`src/rtl/debug_pkg.sv`:
```
// Shared definitions for the debug snapshot serializer: FSM encoding and byte-count helper.
package debug_pkg;

    typedef enum logic [2:0] {
        StIdle,
        StStart,
        StWaitDone,
        StNext,
        StChecksum
    } ser_state_e;

    // Bytes per snapshot (data bytes only, excluding any checksum byte).
    function automatic int unsigned calc_bps(input int unsigned num_channels,
                                             input int unsigned data_width,
                                             input int unsigned word_length);
        return (num_channels * data_width) / word_length;
    endfunction

endpackage

```
`src/rtl/snapshot_byte_mux.sv`:
```
// Selects one byte of the latched snapshot: channel 0 first, each word MSB first.
module snapshot_byte_mux #(
    parameter int unsigned NUM_CHANNELS       = 4,
    parameter int unsigned DATA_WIDTH         = 32,
    parameter int unsigned OUTPUT_WORD_LENGTH = 8,
    parameter int unsigned IDX_W              = 5
) (
    input  logic [NUM_CHANNELS*DATA_WIDTH-1:0] snapshot,
    input  logic [IDX_W-1:0]                   byte_idx,
    output logic [OUTPUT_WORD_LENGTH-1:0]      byte_out
);
    localparam int unsigned BPW = DATA_WIDTH / OUTPUT_WORD_LENGTH;
    localparam int unsigned BPS = NUM_CHANNELS * BPW;

    always_comb begin
        byte_out = '0;
        for (int b = 0; b < BPS; b++) begin
            if (byte_idx == IDX_W'(b)) begin
                byte_out = snapshot[(b / BPW) * DATA_WIDTH
                                    + (BPW - 1 - (b % BPW)) * OUTPUT_WORD_LENGTH
                                    +: OUTPUT_WORD_LENGTH];
            end
        end
    end

endmodule

```
`src/rtl/debug_snapshot_serializer.sv`:
```
// Latches NUM_CHANNELS state words on capture and streams them out byte by byte to a UART.
// Optional trailing checksum byte enabled by macro SNAPSHOT_CHECKSUM_EN.
module debug_snapshot_serializer
    import debug_pkg::*;
#(
    parameter int unsigned NUM_CHANNELS       = 4,
    parameter int unsigned DATA_WIDTH         = 32,
    parameter int unsigned OUTPUT_WORD_LENGTH = 8
) (
    input  logic                               i_clock,
    input  logic                               i_reset,
    input  logic                               i_soft_reset,
    input  logic                               i_capture,
    input  logic [NUM_CHANNELS*DATA_WIDTH-1:0] i_channels,
    input  logic                               i_tx_done,
    output logic                               o_tx_start,
    output logic [OUTPUT_WORD_LENGTH-1:0]      o_data_tx,
    output logic                               o_busy,
    output logic                               o_done,
    output logic                               o_overrun
);
    localparam int unsigned BPS    = calc_bps(NUM_CHANNELS, DATA_WIDTH, OUTPUT_WORD_LENGTH);
    localparam int unsigned IDX_W  = $clog2(BPS + 1);
    localparam int unsigned SNAP_W = NUM_CHANNELS * DATA_WIDTH;

    ser_state_e                    state_q, state_d;
    logic [SNAP_W-1:0]             snap_q;
    logic [IDX_W-1:0]              idx_q, idx_d;
    logic                          overrun_q;
    logic [OUTPUT_WORD_LENGTH-1:0] mux_byte;
    logic                          last_data;
    logic                          final_byte;
    logic                          accept;

    snapshot_byte_mux #(
        .NUM_CHANNELS      (NUM_CHANNELS),
        .DATA_WIDTH        (DATA_WIDTH),
        .OUTPUT_WORD_LENGTH(OUTPUT_WORD_LENGTH),
        .IDX_W             (IDX_W)
    ) u_byte_mux (
        .snapshot(snap_q),
        .byte_idx(idx_q),
        .byte_out(mux_byte)
    );

    assign last_data = (idx_q == IDX_W'(BPS - 1));

`ifdef SNAPSHOT_CHECKSUM_EN
    logic [OUTPUT_WORD_LENGTH-1:0] sum_q;

    // Index BPS addresses the checksum byte once all data bytes are out.
    assign final_byte = (idx_q == IDX_W'(BPS));
    assign o_data_tx  = final_byte ? sum_q : mux_byte;

    always_ff @(posedge i_clock or negedge i_reset) begin
        if (!i_reset) begin
            sum_q <= '0;
        end else if (!i_soft_reset) begin
            sum_q <= '0;
        end else if (accept) begin
            sum_q <= '0;
        end else if (state_q == StNext && idx_q < IDX_W'(BPS)) begin
            sum_q <= sum_q + mux_byte;
        end
    end
`else
    assign final_byte = last_data;
    assign o_data_tx  = mux_byte;
`endif

    assign o_tx_start = (state_q == StStart);
    assign o_done     = (state_q == StNext) && final_byte;
    // Busy drops in the done cycle so a coincident capture is taken as a new snapshot.
    assign o_busy     = (state_q != StIdle) && !o_done;
    assign o_overrun  = overrun_q;
    assign accept     = i_capture && !o_busy;

    always_comb begin
        state_d = state_q;
        idx_d   = idx_q;
        case (state_q)
            StIdle: begin
                if (i_capture) begin
                    state_d = StStart;
                    idx_d   = '0;
                end
            end
            StStart:    state_d = StWaitDone;
            StWaitDone: if (i_tx_done) state_d = StNext;
            StNext: begin
                if (final_byte) begin
                    state_d = i_capture ? StStart : StIdle;
                    if (i_capture) idx_d = '0;
`ifdef SNAPSHOT_CHECKSUM_EN
                end else if (last_data) begin
                    state_d = StChecksum;
                    idx_d   = IDX_W'(BPS);
`endif
                end else begin
                    state_d = StStart;
                    idx_d   = idx_q + 1'b1;
                end
            end
            StChecksum: state_d = StStart;
            default:    state_d = StIdle;
        endcase
    end

    always_ff @(posedge i_clock or negedge i_reset) begin
        if (!i_reset) begin
            state_q   <= StIdle;
            idx_q     <= '0;
            snap_q    <= '0;
            overrun_q <= 1'b0;
        end else if (!i_soft_reset) begin
            state_q   <= StIdle;
            idx_q     <= '0;
            snap_q    <= '0;
            overrun_q <= 1'b0;
        end else begin
            state_q <= state_d;
            idx_q   <= idx_d;
            if (accept) snap_q <= i_channels;
            if (i_capture && o_busy) overrun_q <= 1'b1;
        end
    end

endmodule

```
`config.mk`:
```
export PLATFORM = asap7
export DESIGN_NAME = debug_snapshot_serializer
export DESIGN_NICKNAME = d
export VERILOG_FILES = /design/src/rtl/debug_pkg.sv /design/src/rtl/snapshot_byte_mux.sv /design/src/rtl/debug_snapshot_serializer.sv
export SDC_FILE = /design/constraint.sdc
export NUM_CORES = 1
export LEC_CHECK = 0
export ABC_AREA = 1
export BUFFER_PORTS_ARGS = -buffer_cell BUFx4_ASAP7_75t_R
export CAP_MARGIN = 10
export CORE_AREA = 2.5 2.5 16.5 18.1
export CORNER = BC
export DETAILED_ROUTE_END_ITERATION = 8
export DIE_AREA = 0 0 19 20.6
export PLACE_DENSITY = 0.79
export SLEW_MARGIN = 10
export SYNTH_ARGS = -nofsm -noshare
export SYNTH_HDL_FRONTEND = slang
export SYNTH_SLANG_ARGS = --single-unit
```
`constraint.sdc`:
```
# times in ps, capacitances in fF
create_clock -name i_clock -period 294 [get_ports i_clock]
set_input_delay 58.8 -clock i_clock [delete_from_list [all_inputs] [get_ports i_clock]]
set_output_delay 58.8 -clock i_clock [all_outputs]
set_load 5 [all_outputs]
```
# Word-level counts from Yosys, hierarchy flattened

Index checks and enable logic that the tools add are counted.

Bits in registers: 137
Bits in latches: 0
RAM bits: 0
Bits in read-only memories: 0
Input bits: 133
Word-level logic and storage cells: 69
Memories: 0

Add/subtract/negate cells: 1
$mul: 0
Divide/modulo/power cells: 0
$lt $le $gt $ge: 0
Eq/ne operators: 24
Shift-type cells: 0
Multiplexer cells: 30
Bitwise gates (word level): 0
Reductions and logical operators: 10

Operators with widths:

| cell                  | number |
|---|---|
| $mux W128             | 2 |
| $mux W8               | 16 |
| $eq A5 B4 Y1 const B  | 8 |
| $eq A5 B3 Y1 const B  | 4 |
| $mux W5               | 3 |
| $pmux W3 S5           | 1 |
| $eq A5 B2 Y1 const B  | 2 |
| $pmux W5 S2           | 1 |
| $mux W3               | 3 |
| $eq A3 B2 Y1 const B  | 2 |
| $ne A3 B3 Y1 const B  | 2 |
| $add A5 B1 Y5 const B | 1 |
| $eq A5 B1 Y1 const B  | 1 |
| $logic_not A5 Y1      | 1 |
| $logic_and A1 B1 Y1   | 4 |
| $mux W1               | 4 |
| $ne A2 B1 Y1 const B  | 2 |
| $eq A3 B1 Y1 const B  | 1 |
| $eq A3 B3 Y1 const B  | 1 |
| $logic_not A3 Y1      | 1 |
| $ne A3 B1 Y1 const B  | 1 |
| $reduce_bool A3 Y1    | 1 |
| $logic_not A1 Y1      | 2 |
| $reduce_and A2 Y1     | 1 |

# Depth between registers and ports, before layout

Gate-level depths: netlist (run 1).

Depth after elaboration: 17
Depth in mapped cells: 12
Mapped depth without buffers: 9

# By module

Synthesis (run 1) repeated with hierarchy kept, for this count alone.

Cell total of the unflattened synthesis: 986
Area total of the unflattened synthesis: 140.610 µm²

Modules (own cells, without submodules):

| module                    | times used | cells an instance | area each (µm²) | seq. area each (µm²) |
|---|---|---|---|---|
| debug_snapshot_serializer | 1          | 765               | 115.401         | 51.555 |
| snapshot_byte_mux         | 1          | 221               | 25.209          | 0.000 |

# Least setup slack after synthesis (run 1)

Ideal clock, no wire load.

Kind: flip-flop to output port
Start point: register idx_q[2]
End point: output o_data_tx[2]
Arrival: 235.0 ps
Required time: 235.2 ps
Setup slack: 0.2 ps
Cell stages (with the launch flop): 12
Buffers on the path: 2
Cells stage by stage: DFFASRHQNx1 -> BUFx3 -> INVx1 -> NAND2x1 -> NOR2x1 -> BUFx3 -> AOI21x1 -> NAND2x1 -> OAI21x1 -> NAND3x1 -> AOI21x1 -> OAI21x1

Word-level cells in the longest chain between the ends: 17
Elaborated cells on any way between the ends: 32
Those cells by class: eq/ne (15); mux (16); reduce/logical (1)

RTL lines:

| item                     | RTL line                         | text |
|---|---|---|
| start: declaration       | debug_snapshot_serializer.sv:28  | `logic [IDX_W-1:0] idx_q, idx_d;` |
| start signal: assignment | debug_snapshot_serializer.sv:122 | `idx_q <= idx_d;` |
| $logic_not A5 Y1         | snapshot_byte_mux.sv:18          | `if (byte_idx == IDX_W'(b)) begin` |
| $mux W8 (15 in a row)    | snapshot_byte_mux.sv:18          |  |
| $mux W8 (*)              | snapshot_byte_mux.sv:18          |  |
| end: declaration         | debug_snapshot_serializer.sv:17  | `output logic [OUTPUT_WORD_LENGTH-1:0] o_data_tx,` |

Mark *: on every way between the ends. The rest lies on a longest branch, timed or not.

# Worst setup path in the final report (run 1)

Start point: register idx_q[1]
End point: output o_data_tx[2]

Same word-level chain as after synthesis.

==> results by group, run 1 <==
STA
  • Final Max Slew Viols: 0
  • Final worst slack: -41.9 ps
  • Final count of hold timing violations: 0
  • Slew headroom: a little over half
  • Min cycle time layout: around 340 ps
  • Fin Clk Skew: between 3 and 4 ps
  • Finish-stage setup viols: 16
  • Hold_ws: between 7 and 8 ps
  • Fmax: 2980 MHz
  • Slew of the pin with the lowest slew margin: around 150 ps
  • Final period util: 114%
  • RSZ-0062 raised after global routing: yes

Detailed routing
  • Vias per cell: between 7 and 8
  • DR vias: a little under 9000
  • M3 Routed Length: between 1.5 and 2 mm
  • Routed wire length: ~3.1 mm
  • M4 WL: slightly above 400 um
  • DR pass1 iterations: 4
  • Wire length per cell: 2.53 um
  • DRT antenna net count: 0
  • Residual DRC: 0
  • Wire length on M2: 999 um
  • DRT iter0 DRCs: 230

GRT
  • First-pass GRT wire length: 4.44 mm
  • Vias in the first global route: between 7000 and 8000
  • Largest net degree at the start of global routing: between 70 and 80
  • GRT overflow: 0
  • Total GRT Usage: 8.93%

Floorplanning
  • Die X: about 19 um
  • Chip height: around 20 um
  • Die area: 391 um^2
  • Initial Utilization: 54.2%
  • Core area: about 210 um^2
  • FP Rows: 57
  • IO Pins: around 150

Clock tree
  • CTS Buf Count: 17
  • H-tree lvl count: 4
  • Worst-Skew Late Latency: a little over 60 ps
  • Maximum clock path buffer count: 2
  • Worst-path clk slew: between 10 and 15 ps
  • CTS Root Cell: BUFx4
  • Clock tree from TritonCTS: done
  • CTS sink count: 136

Critical path
  • Classification of the worst setup path: flip-flop to output port
  • FF-to-FF End: snap_q[10]$_DFFE_PN0P_
  • Worst EP arrival: 277 ps
  • Highest-delay cell along the critical path: DFFASRHQNx1
  • Critical path fanouts, max: 6
  • Worst EP required: between 200 and 250 ps
  • Critical path, cell by cell: BUFx3 -> INVx4 -> NAND3x2 -> BUFx6f -> NOR3x2 -> NOR2x1 -> NAND2x1 -> OAI21x1 -> NAND3x1 -> AOI21x1 -> OAI21x1 -> BUFx6f
  • Setup crit end kind: output port
  • Launching point of the worst reg2reg path: idx_q[0]$_DFFE_PN0P_
  • FF-to-FF path depth: 15
  • Worst setup SP type: flip-flop
  • Critical Path Max Stage Delay: about 48 ps
  • R2R Setup Slk: -4 ps

Cells and area
  • Multi-input gate area: 58.3 um^2
  • Share of layout cells above drive strength 1: 36.7%
  • Final instance area: about 150 um^2
  • Layout Nets: around 1200
  • Area Growth Syn to Fin: 33.3%
  • Ant diodes: 0
  • Seq. cell area: ~52 um^2
  • # fillers: 990

Placement
  • Routability cong.: 0.560
  • DP Area: 139 um^2
  • Post-DP HPWL: between 2 and 2.5 mm
  • Port bufs: roughly 140

Logic synthesis
  • Post-Synthesis Cell Area: 116 um^2
  • Synth warn: 1
  • Synth cell types: 31
  • #FFs+latches synth: ~140
  • Synth top area cells: DFFASRHQNx1 (44%), NAND2x1 (12%), OAI22x1 (8.2%), OA211x2 (5.8%), NOR3x1 (4.4%)
  • Cells after Synth: between 700 and 800
  • Synth area leader: DFFASRHQNx1
  • Yosys top cell area share: 44.3%
  • Synthesized area per cell: about 0.15 um^2
  • Sequential element share of the synthesized area: 44.3%

Power and ir drop
  • Pwr/cell area: 12200 nW/um^2
  • Worst VDD drop: 0.00420 V
  • Leakage power: ~86 nW

Outcome
  • Status: finished with violations
  • Failing checks: negative setup slack

Worst hold path
  • Hold Crit Class: input port to asynchronous set/reset pin

Job
  • Max-cap violation count: 0
## registers in the layout, summed over array words and instances (netlist names)
signal,cells
o_overrun,1
idx_q,5
snap_q,128
state_q,2
## layer usage
metal / vias up / GRT usage, %
M1: 3169 / -
M2: 4775 / 18.7
M3: 703 / 17.4
M4: 119 / 4.07
M5: 2 / 3.73
M6: 0 / 0
M7: - / 0
## critical path, delay by kind of cell (launching register included)
kind,cells,cell delay (ps)
AO/OA/AOI/OAI,3,33
buffers and inverters,4,62
flip-flops,1,48
AND/OR/NAND/NOR,5,62
## cells by family (layout without fill, tap and decap cells)
logic type	count (synthesis)	after routing	synth area share, %
compound gates	219	219	22.9
buf+inv	114	330	7.24
xor+xnor	2	2	0.276
other cells	1	136	0.0376
flops	136	136	44.3
simple gates	284	285	25.2
## worst max path at each step
stage / from / depth (start not counted) / to
finish: idx_q[1]$_DFFE_PN0P_ / 12 / o_data_tx[2]
global placement: idx_q[1]$_DFFE_PN0P_ / 9 / o_data_tx[7]
floorplan: idx_q[2]$_DFFE_PN0P_ / 11 / o_data_tx[2]
detailed placement: idx_q[1]$_DFFE_PN0P_ / 10 / o_data_tx[6]
CTS: idx_q[1]$_DFFE_PN0P_ / 12 / o_data_tx[2]
global route: idx_q[1]$_DFFE_PN0P_ / 12 / o_data_tx[2]
## cells in the mapped netlist
master / instances
OA211x2: 58
OA22x2: 4
INVx2: 2
BUFx12f: 6
TIEHIx1: 1
OA21x2: 22
AND2x2: 8
INVx1: 48
OAI22x1: 65
DFFASRHQNx1: 136
AO32x1: 1
NAND2x1: 158
BUFx2: 36
NOR2x2: 3
AO21x1: 23
INVx3: 1
OR4x1: 28
NOR3x1: 32
BUFx4f: 1
AOI22x1: 2
XOR2x2: 2
AND5x1: 2
AND3x4: 1
AOI21x1: 26
BUFx3: 19
BUFx6f: 1
OAI21x1: 18
NAND3x1: 17
AND3x1: 8
NOR2x1: 25
NAND2x2: 2
## per-stage QoR
step,worst slack (ps),util (%),power (mW),cells,TNS (ps)
finish,-41.9,72.3,1.89,1222,-319
global route,-49.3,72.3,1.93,1222,-611
CTS,-36.4,69.9,1.83,1190,-269
detailed placement,11.0,64.9,1.07,1131,0
global placement,11.8,64.9,1.06,1131,0
floorplan,0.163,-,0.940,891,0
## repair_timing
item / in CTS / in global routing
setup buffers: 22 / 21
pin swaps: 24 / 17
hold buffers: 0 / 0
endpoints found under the setup margin: 10 / 128
gates resized for setup: 60 / 37
gates cloned: 5 / 11
## layout make-up
class	count	share of cell area, %
Timing Repair Buffer	247	18.0
Tap cell	114	2.15
Tie cell	136	3.84
Clock inverter	10	0.772
Multi-Input combinational cell	506	37.6
Inverter	51	1.54
Clock buffer	22	2.79
Sequential cell	136	33.3
## power by group
part / leakage [nW] / internal, mW / switching (mW)
sequential: 14.4 / 0.551 / 0.0642
combinational: 66.8 / 0.257 / 0.267
clock: 4.86 / 0.433 / 0.316
## layout by cell type (no fill, tap or decap), types with 4 or more instances in the layout
| master | count |
|---|---|
| NOR2x1 | 22 |
| OA21x2 | 22 |
| AOI21x1 | 26 |
| OAI22x1 | 65 |
| NAND2x2 | 7 |
| DFFASRHQNx1 | 136 |
| TIEHIx1 | 136 |
| NAND2x1 | 154 |
| BUFx12f | 5 |
| NOR2x2 | 6 |
| OA22x2 | 4 |
| INVx2 | 5 |
| OAI21x1 | 18 |
| AO21x1 | 23 |
| INVx1 | 44 |
| BUFx3 | 55 |
| OA211x2 | 58 |
| OR4x1 | 28 |
| AND2x2 | 8 |
| BUFx4f | 5 |
| NOR3x2 | 5 |
| INVx5 | 6 |
| NAND3x1 | 14 |
| BUFx4 | 137 |
| BUFx6f | 43 |
| NOR3x1 | 27 |
| BUFx10 | 16 |
| AND3x1 | 4 |
No activity file was read; power rests on OpenSTA's default activity.
==> run 2: changes to the inputs <==
CELL_PAD_IN_SITES_DETAIL_PLACEMENT = 1   (was not set)
CELL_PAD_IN_SITES_GLOBAL_PLACEMENT = 2   (was not set)
CORE_AREA = 2.5 2.5 19.1 21   (was 2.5 2.5 16.5 18.1)
DIE_AREA = 0 0 21.6 23.5   (was 0 0 19 20.6)
PLACE_DENSITY = 0.86   (was 0.79)
SKIP_LAST_GASP = 1   (was not set)
==> run 2 against run 1 <==
Effect of this change:
- final area shrank 2.4%
- clock power is 2% lower
- setup slack lost 4.7 ps
- combinational power fell by 9.5%
- sequential share of layout area is 0.82 points higher
- the run still ends with negative setup slack unresolved
- clock skew grew 2.5 ps
- core utilization fell by 22 points
- non-clock buffer count fell by 35
- critical path type unchanged
==> results by group, run 2 (same netlist as run 1, synthesis figures left out) <==
Detailed routing
  • M3 Routed Length: 1.54 mm (was 1.50 mm)
  • Vias per cell: 7.07 (was 7.18)
  • Routed wire length: 3.26 mm (was 3.09 mm)
  • DR pass1 iterations: 4 (unchanged)
  • DRT antenna net count: 0 (unchanged)
  • Wire length on M2: 1.19 mm (was 999 um)
  • DR vias: 8536 (was 8768)
  • Residual DRC: 0 (unchanged)
  • Wire length per cell: 2.70 um (was 2.53 um)
  • M4 WL: 347 um (was 406 um)
  • DRT iter0 DRCs: 129 (was 230)

Critical path
  • Worst EP required: 235 ps (about the same)
  • Cell family with most CP delay: simple AND/OR/NAND/NOR gates (was buffers and inverters)
  • Critical Path Max Stage Delay: 52 ps (was 48 ps)
  • Setup crit end kind: output port (unchanged)
  • Worst EP arrival: 282 ps (was 277 ps)
  • Worst path bufs/invs: 3 (was 4)
  • Classification of the worst setup path: flip-flop to output port (unchanged)
  • Critical path, cell by cell: BUFx3 -> NAND2x2 -> BUFx6f -> NOR3x1 -> NOR2x1 -> NAND2x1 -> OAI21x1 -> NAND3x1 -> AOI21x1 -> OAI21x1 -> BUFx6f (was BUFx3 -> INVx4 -> NAND3x2 -> BUFx6f -> NOR3x2 -> NOR2x1 -> NAND2x1 -> OAI21x1 -> NAND3x1 -> AOI21x1 -> OAI21x1 -> BUFx6f)
  • Highest-delay cell along the critical path: DFFASRHQNx1 (unchanged)
  • Critical path fanouts, max: 6 (unchanged)
  • Worst setup SP type: flip-flop (unchanged)

Power and ir drop
  • Worst VDD drop: 0.00799 V (was 0.00420 V)
  • Combinational fraction of design power: 26.0% (was 27.8%)
  • Internal power: 1.19 mW (was 1.24 mW)
  • Register share of total power: 33.7% (was 32.6%)
  • Switching power of the nets: 643 uW (was 647 uW)
  • Total power: 1.83 mW (was 1.89 mW)
  • Clk pwr share: 40.3% (was 39.6%)
  • Pwr/cell area: 12100 nW/um^2 (was 12200 nW/um^2)
  • Leakage power: 81.8 nW (was 86.1 nW)
  • Net Sw Frac: 35.1% (was 34.3%)

GRT
  • Total GRT Usage: 7.73% (was 8.93%)
  • First-pass GRT wire length: 4.83 mm (was 4.44 mm)
  • Vias in the first global route: 8111 (was 7825)
  • Largest net degree at the start of global routing: 67 (was 76)
  • GRT overflow: 0 (unchanged)

STA
  • Final worst slack: -46.6 ps (was -41.9 ps)
  • Fin Clk Skew: 6.18 ps (was 3.67 ps)
  • Fmax: 2940 MHz (was 2980 MHz)
  • Final Max Slew Viols: 0 (unchanged)
  • Final period util: 116% (was 114%)
  • RSZ-0062 raised after global routing: yes (unchanged)
  • Finish-stage setup viols: 93 (was 16)
  • Slew of the pin with the lowest slew margin: 213 ps (was 153 ps)
  • Slew headroom: 33.6% (was 52.3%)
  • Min cycle time layout: 341 ps (was 336 ps)
  • Final count of hold timing violations: 0 (unchanged)
  • Setup TNS: -991 ps (was -319 ps)

Placement
  • Post-DP HPWL: 2.46 mm (was 2.21 mm)
  • Port bufs: 144 (unchanged)
  • Placed cells: 1152 (was 1131)
  • Routability cong.: 0.573 (was 0.560)

Cells and area
  • Commonest non-fill, non-tap cell in the layout: NAND2x1 (unchanged)
  • Most frequent cells in the layout: NAND2x1 (154), BUFx4 (136), DFFASRHQNx1 (136), TIEHIx1 (136), OAI22x1 (65) (was NAND2x1 (154), BUFx4 (137), DFFASRHQNx1 (136), TIEHIx1 (136), OAI22x1 (65))
  • Max reg flops: 128 (unchanged)
  • Final core utilization: 50.6% (was 72.3%)
  • Biggest regs: snap_q: 128 flops, idx_q: 5 flops, state_q: 2 flops (unchanged)
  • Share of layout cells above drive strength 1: 34.9% (was 36.7%)
  • Final cell count without fillers: 1207 (was 1222)
  • Layout Nets: 1193 (was 1228)
  • Ant diodes: 0 (unchanged)
  • Largest Register: snap_q (unchanged)
  • Area Growth Syn to Fin: 30.1% (was 33.3%)

Clock tree
  • Clock tree from TritonCTS: done (unchanged)
  • Worst-Skew Late Latency: 66 ps (was 62 ps)
  • H-tree lvl count: 4 (unchanged)
  • CTS sink count: 136 (unchanged)
  • Maximum clock path buffer count: 2 (unchanged)
  • CTS Root Cell: BUFx4 (unchanged)
  • CTS Buf Count: 17 (unchanged)
  • Worst-path clk slew: 13 ps (about the same)

Floorplanning
  • Initial Utilization: 38.9% (was 54.2%)
  • FP Rows: 67 (was 57)
  • Core area: 299 um^2 (was 214 um^2)
  • Chip height: 23.5 um (was 20.6 um)
  • Die area: 508 um^2 (was 391 um^2)
  • IO Pins: 145 (unchanged)
  • Die X: 21.6 um (was 19 um)

Outcome
  • Failing checks: negative setup slack (unchanged)
  • Status: finished with violations (unchanged)

Job
  • Max-cap violation count: 0 (unchanged)

Worst hold path
  • Hold Crit Class: input port to asynchronous set/reset pin (unchanged)
run 2: changes by cell type in the layout (fill, tap and decap cells not counted), moves of 3 or more:
cell / change
BUFx3: -18
BUFx6f: -11
NOR3x1: -8
NOR3x2: +8
BUFx12f: -3
BUFx4f: -3
run 2: cell type report:
type                       count  area, um^2
clock inverter                12        1.06
sequential                   136        51.6
inverter                      51        2.35
fill                        1913         148
tie                          136        5.95
clock buffer                  20        4.07
multi-input combinational    506        58.7
timing repair buffer         212        23.6
tap                          134        3.91
run 2: power by group through the flow:
stage | Sequential (mW) | Combinational [mW] | Clock, mW
2_1_floorplan | 0.611 | 0.330 | 0
3_3_place_gp | 0.624 | 0.449 | 0
3_5_place_dp | 0.624 | 0.451 | 0
4_1_cts | 0.616 | 0.468 | 0.742
5_1_grt | 0.621 | 0.497 | 0.766
6_report | 0.617 | 0.475 | 0.737
run 2: path summary, 6_finish.rpt:
path	cells after the start	start	slack (ps)	to
max in group asynchronous	2	i_reset	192	idx_q[3]$_DFFE_PN0P_
setup reg to reg	13	idx_q[0]$_DFFE_PN0P_	-15	snap_q[19]$_DFFE_PN0P_
hold / removal	1	i_reset	7	snap_q[41]$_DFFE_PN0P_
min in group i_clock	3	i_channels[74]	11	snap_q[74]$_DFFE_PN0P_
hold reg to reg	1	snap_q[97]$_DFFE_PN0P_	37	snap_q[97]$_DFFE_PN0P_
setup / recovery	11	idx_q[2]$_DFFE_PN0P_	-47	o_data_tx[1]
run 2: per-stage QoR:
stage | hold WS, ps | area [um^2] | setup WS, ps
after floorplan | 35.4 | 122 | 0.163
final | 6.57 | 151 | -46.6
after global placement | 36.7 | 140 | 15.3
after CTS | 10.8 | 149 | -42.7
after detailed placement | 36.9 | 140 | 13.9
after global routing | 2.67 | 151 | -56.1
run 2: layer usage:
layer	share of wire [%]	global-route usage (%)	vias up
M1	-	-	3095
M2	36	16.3	4878
M3	47	14.8	461
M4	11	3.82	100
M5	5.6	3.13	2
M6	0	0	0
M7	0	0	-
run 2: worst reg2reg max path, stage delays in order, from the launching register on:
cell	delay, ps
DFFASRHQNx1	50
BUFx3	21
NOR2x2	14
NAND2x2	17
INVx2	12
BUFx3	14
AND3x4	21
NOR2x2	11
BUFx3	16
NOR2x2	10
INVx3	15
BUFx24	35
NAND2x1	34
OA211x2	21
run 2: what timing repair did:
action	4_1_cts	5_1_grt
hold buffers	0	0
endpoints found under the setup margin	10	10
setup buffers	13	6
pin swaps	17	16
resized for setup	48	18
gates cloned	3	1
==> run 3: changes to the inputs <==
CORE_AREA = 2.5 2.5 19.9 20.1   (was 2.5 2.5 19.1 21)
CTS_CLUSTER_DIAMETER = 40   (was not set)
DIE_AREA = 0 0 22.4 22.6   (was 0 0 21.6 23.5)
==> run 3 against run 2 <==
Effect of this change:
- the flow still finishes with violations (negative setup slack)
- register-to-register slack better by 39 ps
- flip-flop and latch count did not move
- power decreased by 1.2%
- count of clock-buffer cells in the layout is 1 lower
- hold slack got worse by 0.35 ps
- final cell count down 0.33%
- sequential power down 0.6%
- non-clock buffer count increased by 3
- combinational power decreased by 3%
- sequential share of layout area rose by 0.26 points
- setup slack gained 7.6 ps
- die area decreased by 0.27%
==> results by group, run 3 (same netlist as run 1, synthesis figures left out) <==
Clock tree
  • Maximum clock path buffer count: 2 (unchanged)
  • CTS Buf Count: 17 (unchanged)
  • CTS Root Cell: BUFx4 (unchanged)
  • H-tree lvl count: 4 (unchanged)
  • CTS sink count: 136 (unchanged)
  • Clock tree from TritonCTS: done (unchanged)
  • Worst-path clk slew: 15 ps (was 13 ps)
  • Worst-Skew Late Latency: 63 ps (was 66 ps)

Placement
  • DP Area: 140 um^2 (about the same)
  • Routability cong.: 0.562 (was 0.573)
  • Post-DP HPWL: 2.47 mm (was 2.46 mm)
  • Port bufs: 144 (unchanged)
  • Pre-CTS WS: 7.51 ps (was 13.9 ps)

Critical path
  • Critical path, cell by cell: BUFx3 -> INVx3 -> NAND3x2 -> BUFx6f -> NOR3x1 -> NOR2x1 -> NAND2x1 -> OAI21x1 -> NAND3x1 -> AOI21x1 -> OAI21x1 -> BUFx4f (was BUFx3 -> NAND2x2 -> BUFx6f -> NOR3x1 -> NOR2x1 -> NAND2x1 -> OAI21x1 -> NAND3x1 -> AOI21x1 -> OAI21x1 -> BUFx6f)
  • Launching point of the worst reg2reg path: idx_q[2]$_DFFE_PN0P_ (was idx_q[0]$_DFFE_PN0P_)
  • Worst EP required: 235 ps (about the same)
  • Worst Setup SP: idx_q[0]$_DFFE_PN0P_ (was idx_q[2]$_DFFE_PN0P_)
  • Crit-path most repeated cell: OAI21x1
  • Worst setup SP type: flip-flop (unchanged)
  • Setup crit end kind: output port (unchanged)
  • Classification of the worst setup path: flip-flop to output port (unchanged)
  • Worst EP arrival: 274 ps (was 282 ps)
  • Critical path fanouts, max: 5 (was 6)
  • Highest-delay cell along the critical path: DFFASRHQNx1 (unchanged)
  • Critical Path Max Stage Delay: 44 ps (was 52 ps)

Floorplanning
  • Die area: 506 um^2 (was 508 um^2)
  • Chip height: 22.6 um (was 23.5 um)
  • IO Pins: 145 (unchanged)
  • Die X: 22.4 um (was 21.6 um)
  • FP Rows: 64 (was 67)
  • Core area: 300 um^2 (was 299 um^2)
  • Initial Utilization: 38.8% (was 38.9%)

Detailed routing
  • DR pass1 iterations: 4 (unchanged)
  • Vias per cell: 7.06 (was 7.07)
  • DRT antenna net count: 0 (unchanged)
  • Wire length per cell: 2.69 um (was 2.70 um)
  • DR vias: 8499 (was 8536)
  • Routed wire length: 3.24 mm (was 3.26 mm)
  • DRT iter0 DRCs: 214 (was 129)
  • Residual DRC: 0 (unchanged)

STA
  • Fin Clk Skew: 4.41 ps (was 6.18 ps)
  • Final worst slack: -39.0 ps (was -46.6 ps)
  • Final period util: 113% (was 116%)
  • Finish-stage setup viols: 8 (was 93)
  • RSZ-0062 raised after global routing: yes (unchanged)
  • Fmax: 3000 MHz (was 2940 MHz)
  • Final count of hold timing violations: 0 (unchanged)
  • Min cycle time layout: 333 ps (was 341 ps)
  • Final Max Slew Viols: 0 (unchanged)
  • Slew headroom: 44.1% (was 33.6%)
  • Hold_ws: 6.22 ps (was 6.57 ps)
  • Slew of the pin with the lowest slew margin: 179 ps (was 213 ps)

Job
  • Max-cap violation count: 0 (unchanged)

Outcome
  • Failing checks: negative setup slack (unchanged)
  • Status: finished with violations (unchanged)

Cells and area
  • Area Growth Syn to Fin: 29.1% (was 30.1%)
  • Final core utilization: 50.1% (was 50.6%)
  • Most frequent cells in the layout: NAND2x1 (156), BUFx4 (137), DFFASRHQNx1 (136), TIEHIx1 (136), OAI22x1 (65) (was NAND2x1 (154), BUFx4 (136), DFFASRHQNx1 (136), TIEHIx1 (136), OAI22x1 (65))
  • Share of layout cells above drive strength 1: 34.1% (was 34.9%)
  • Layout Nets: 1195 (was 1193)
  • Biggest regs: snap_q: 128 flops, idx_q: 5 flops, state_q: 2 flops (unchanged)
  • Largest Register: snap_q (unchanged)
  • Ant diodes: 0 (unchanged)
  • Final instance area: 150 um^2 (was 151 um^2)
  • Max reg flops: 128 (unchanged)
  • Commonest non-fill, non-tap cell in the layout: NAND2x1 (unchanged)

GRT
  • Vias in the first global route: 8169 (was 8111)
  • Largest net degree at the start of global routing: 67 (unchanged)
  • Total GRT Usage: 7.60% (was 7.73%)
  • GRT overflow: 0 (unchanged)
  • First-pass GRT wire length: 4.79 mm (was 4.83 mm)

Worst hold path
  • Hold Crit Class: input port to asynchronous set/reset pin (unchanged)

Power and ir drop
  • Pwr/cell area: 12000 nW/um^2 (was 12100 nW/um^2)
  • Leakage power: 80.1 nW (was 81.8 nW)
  • Worst VDD drop: 0.00412 V (was 0.00799 V)
## run 3: cell types whose count changed in the layout (fill, tap and decap cells not counted), moves of 3 or more
cell          before  now
INVx4              5    2
NOR3x2            13    2
NAND2x2            7    4
CKINVDCx5p33       0    4
BUFx4f             2    6
NOR3x1            19   30
## run 3: per-stage QoR
step | total power, mW | std cells | TNS (ps)
after floorplan | 0.940 | 891 | 0
after global placement | 1.07 | 1149 | 0
after detailed placement | 1.07 | 1149 | 0
after CTS | 1.81 | 1195 | -350
after global routing | 1.86 | 1203 | -390
final | 1.81 | 1203 | -289
## run 3: cell type report
cell class | count | area (um^2)
inverter | 51 | 2.38
clock inverter | 13 | 2.14
timing repair buffer | 215 | 23.0
tie | 136 | 5.95
multi-input combinational | 505 | 57.5
sequential | 136 | 51.6
clock buffer | 19 | 3.78
tap | 128 | 3.73
fill | 1896 | 149
## run 3: critical path: cells and delay by family, from the launching register on
kind	cells	cell delay, ps
buffers and inverters	4	67
and+or+nand+nor	5	63
DFF	1	44
AOI/OAI and AO/OA	3	33
## run 3: worst paths after layout
kind | to | slack (ps) | cells after the start
worst max register to register | snap_q[71]$_DFFE_PN0P_ | 24 | 11
worst min-delay path | snap_q[24]$_DFFE_PN0P_ | 6 | 2
min in group i_clock | snap_q[87]$_DFFE_PN0P_ | 10 | 3
max in group asynchronous | snap_q[78]$_DFFE_PN0P_ | 191 | 3
worst max-delay path | o_data_tx[4] | -39 | 12
worst min register to register | snap_q[70]$_DFFE_PN0P_ | 37 | 1
## run 3: power breakdown
part	switching, mW	internal [mW]	leakage [nW]	total (mW)
registers	0.0623	0.551	14.4	0.613
clock network	0.337	0.394	4.63	0.731
logic	0.253	0.210	61.0	0.463
total	0.652	1.15	80.1	1.81
## run 3: metal layers
layer  up-vias  GRT usage, %  wire, um
M4         122          3.28       293
M7           -             0         0
M6           0             0         0
M1        3105             -         -
M2        4812          15.8      1180
M5           0          3.44       214
M3         460          14.7      1550
## run 3: timing repair
item                       CTS  global route
setup buffers               12             4
setup endpoints to repair    9             9
pin swaps                   22            14
resized for setup           34            19
cloned                       3             3
hold buffers                 0             1
hold endpoints to repair     0             3
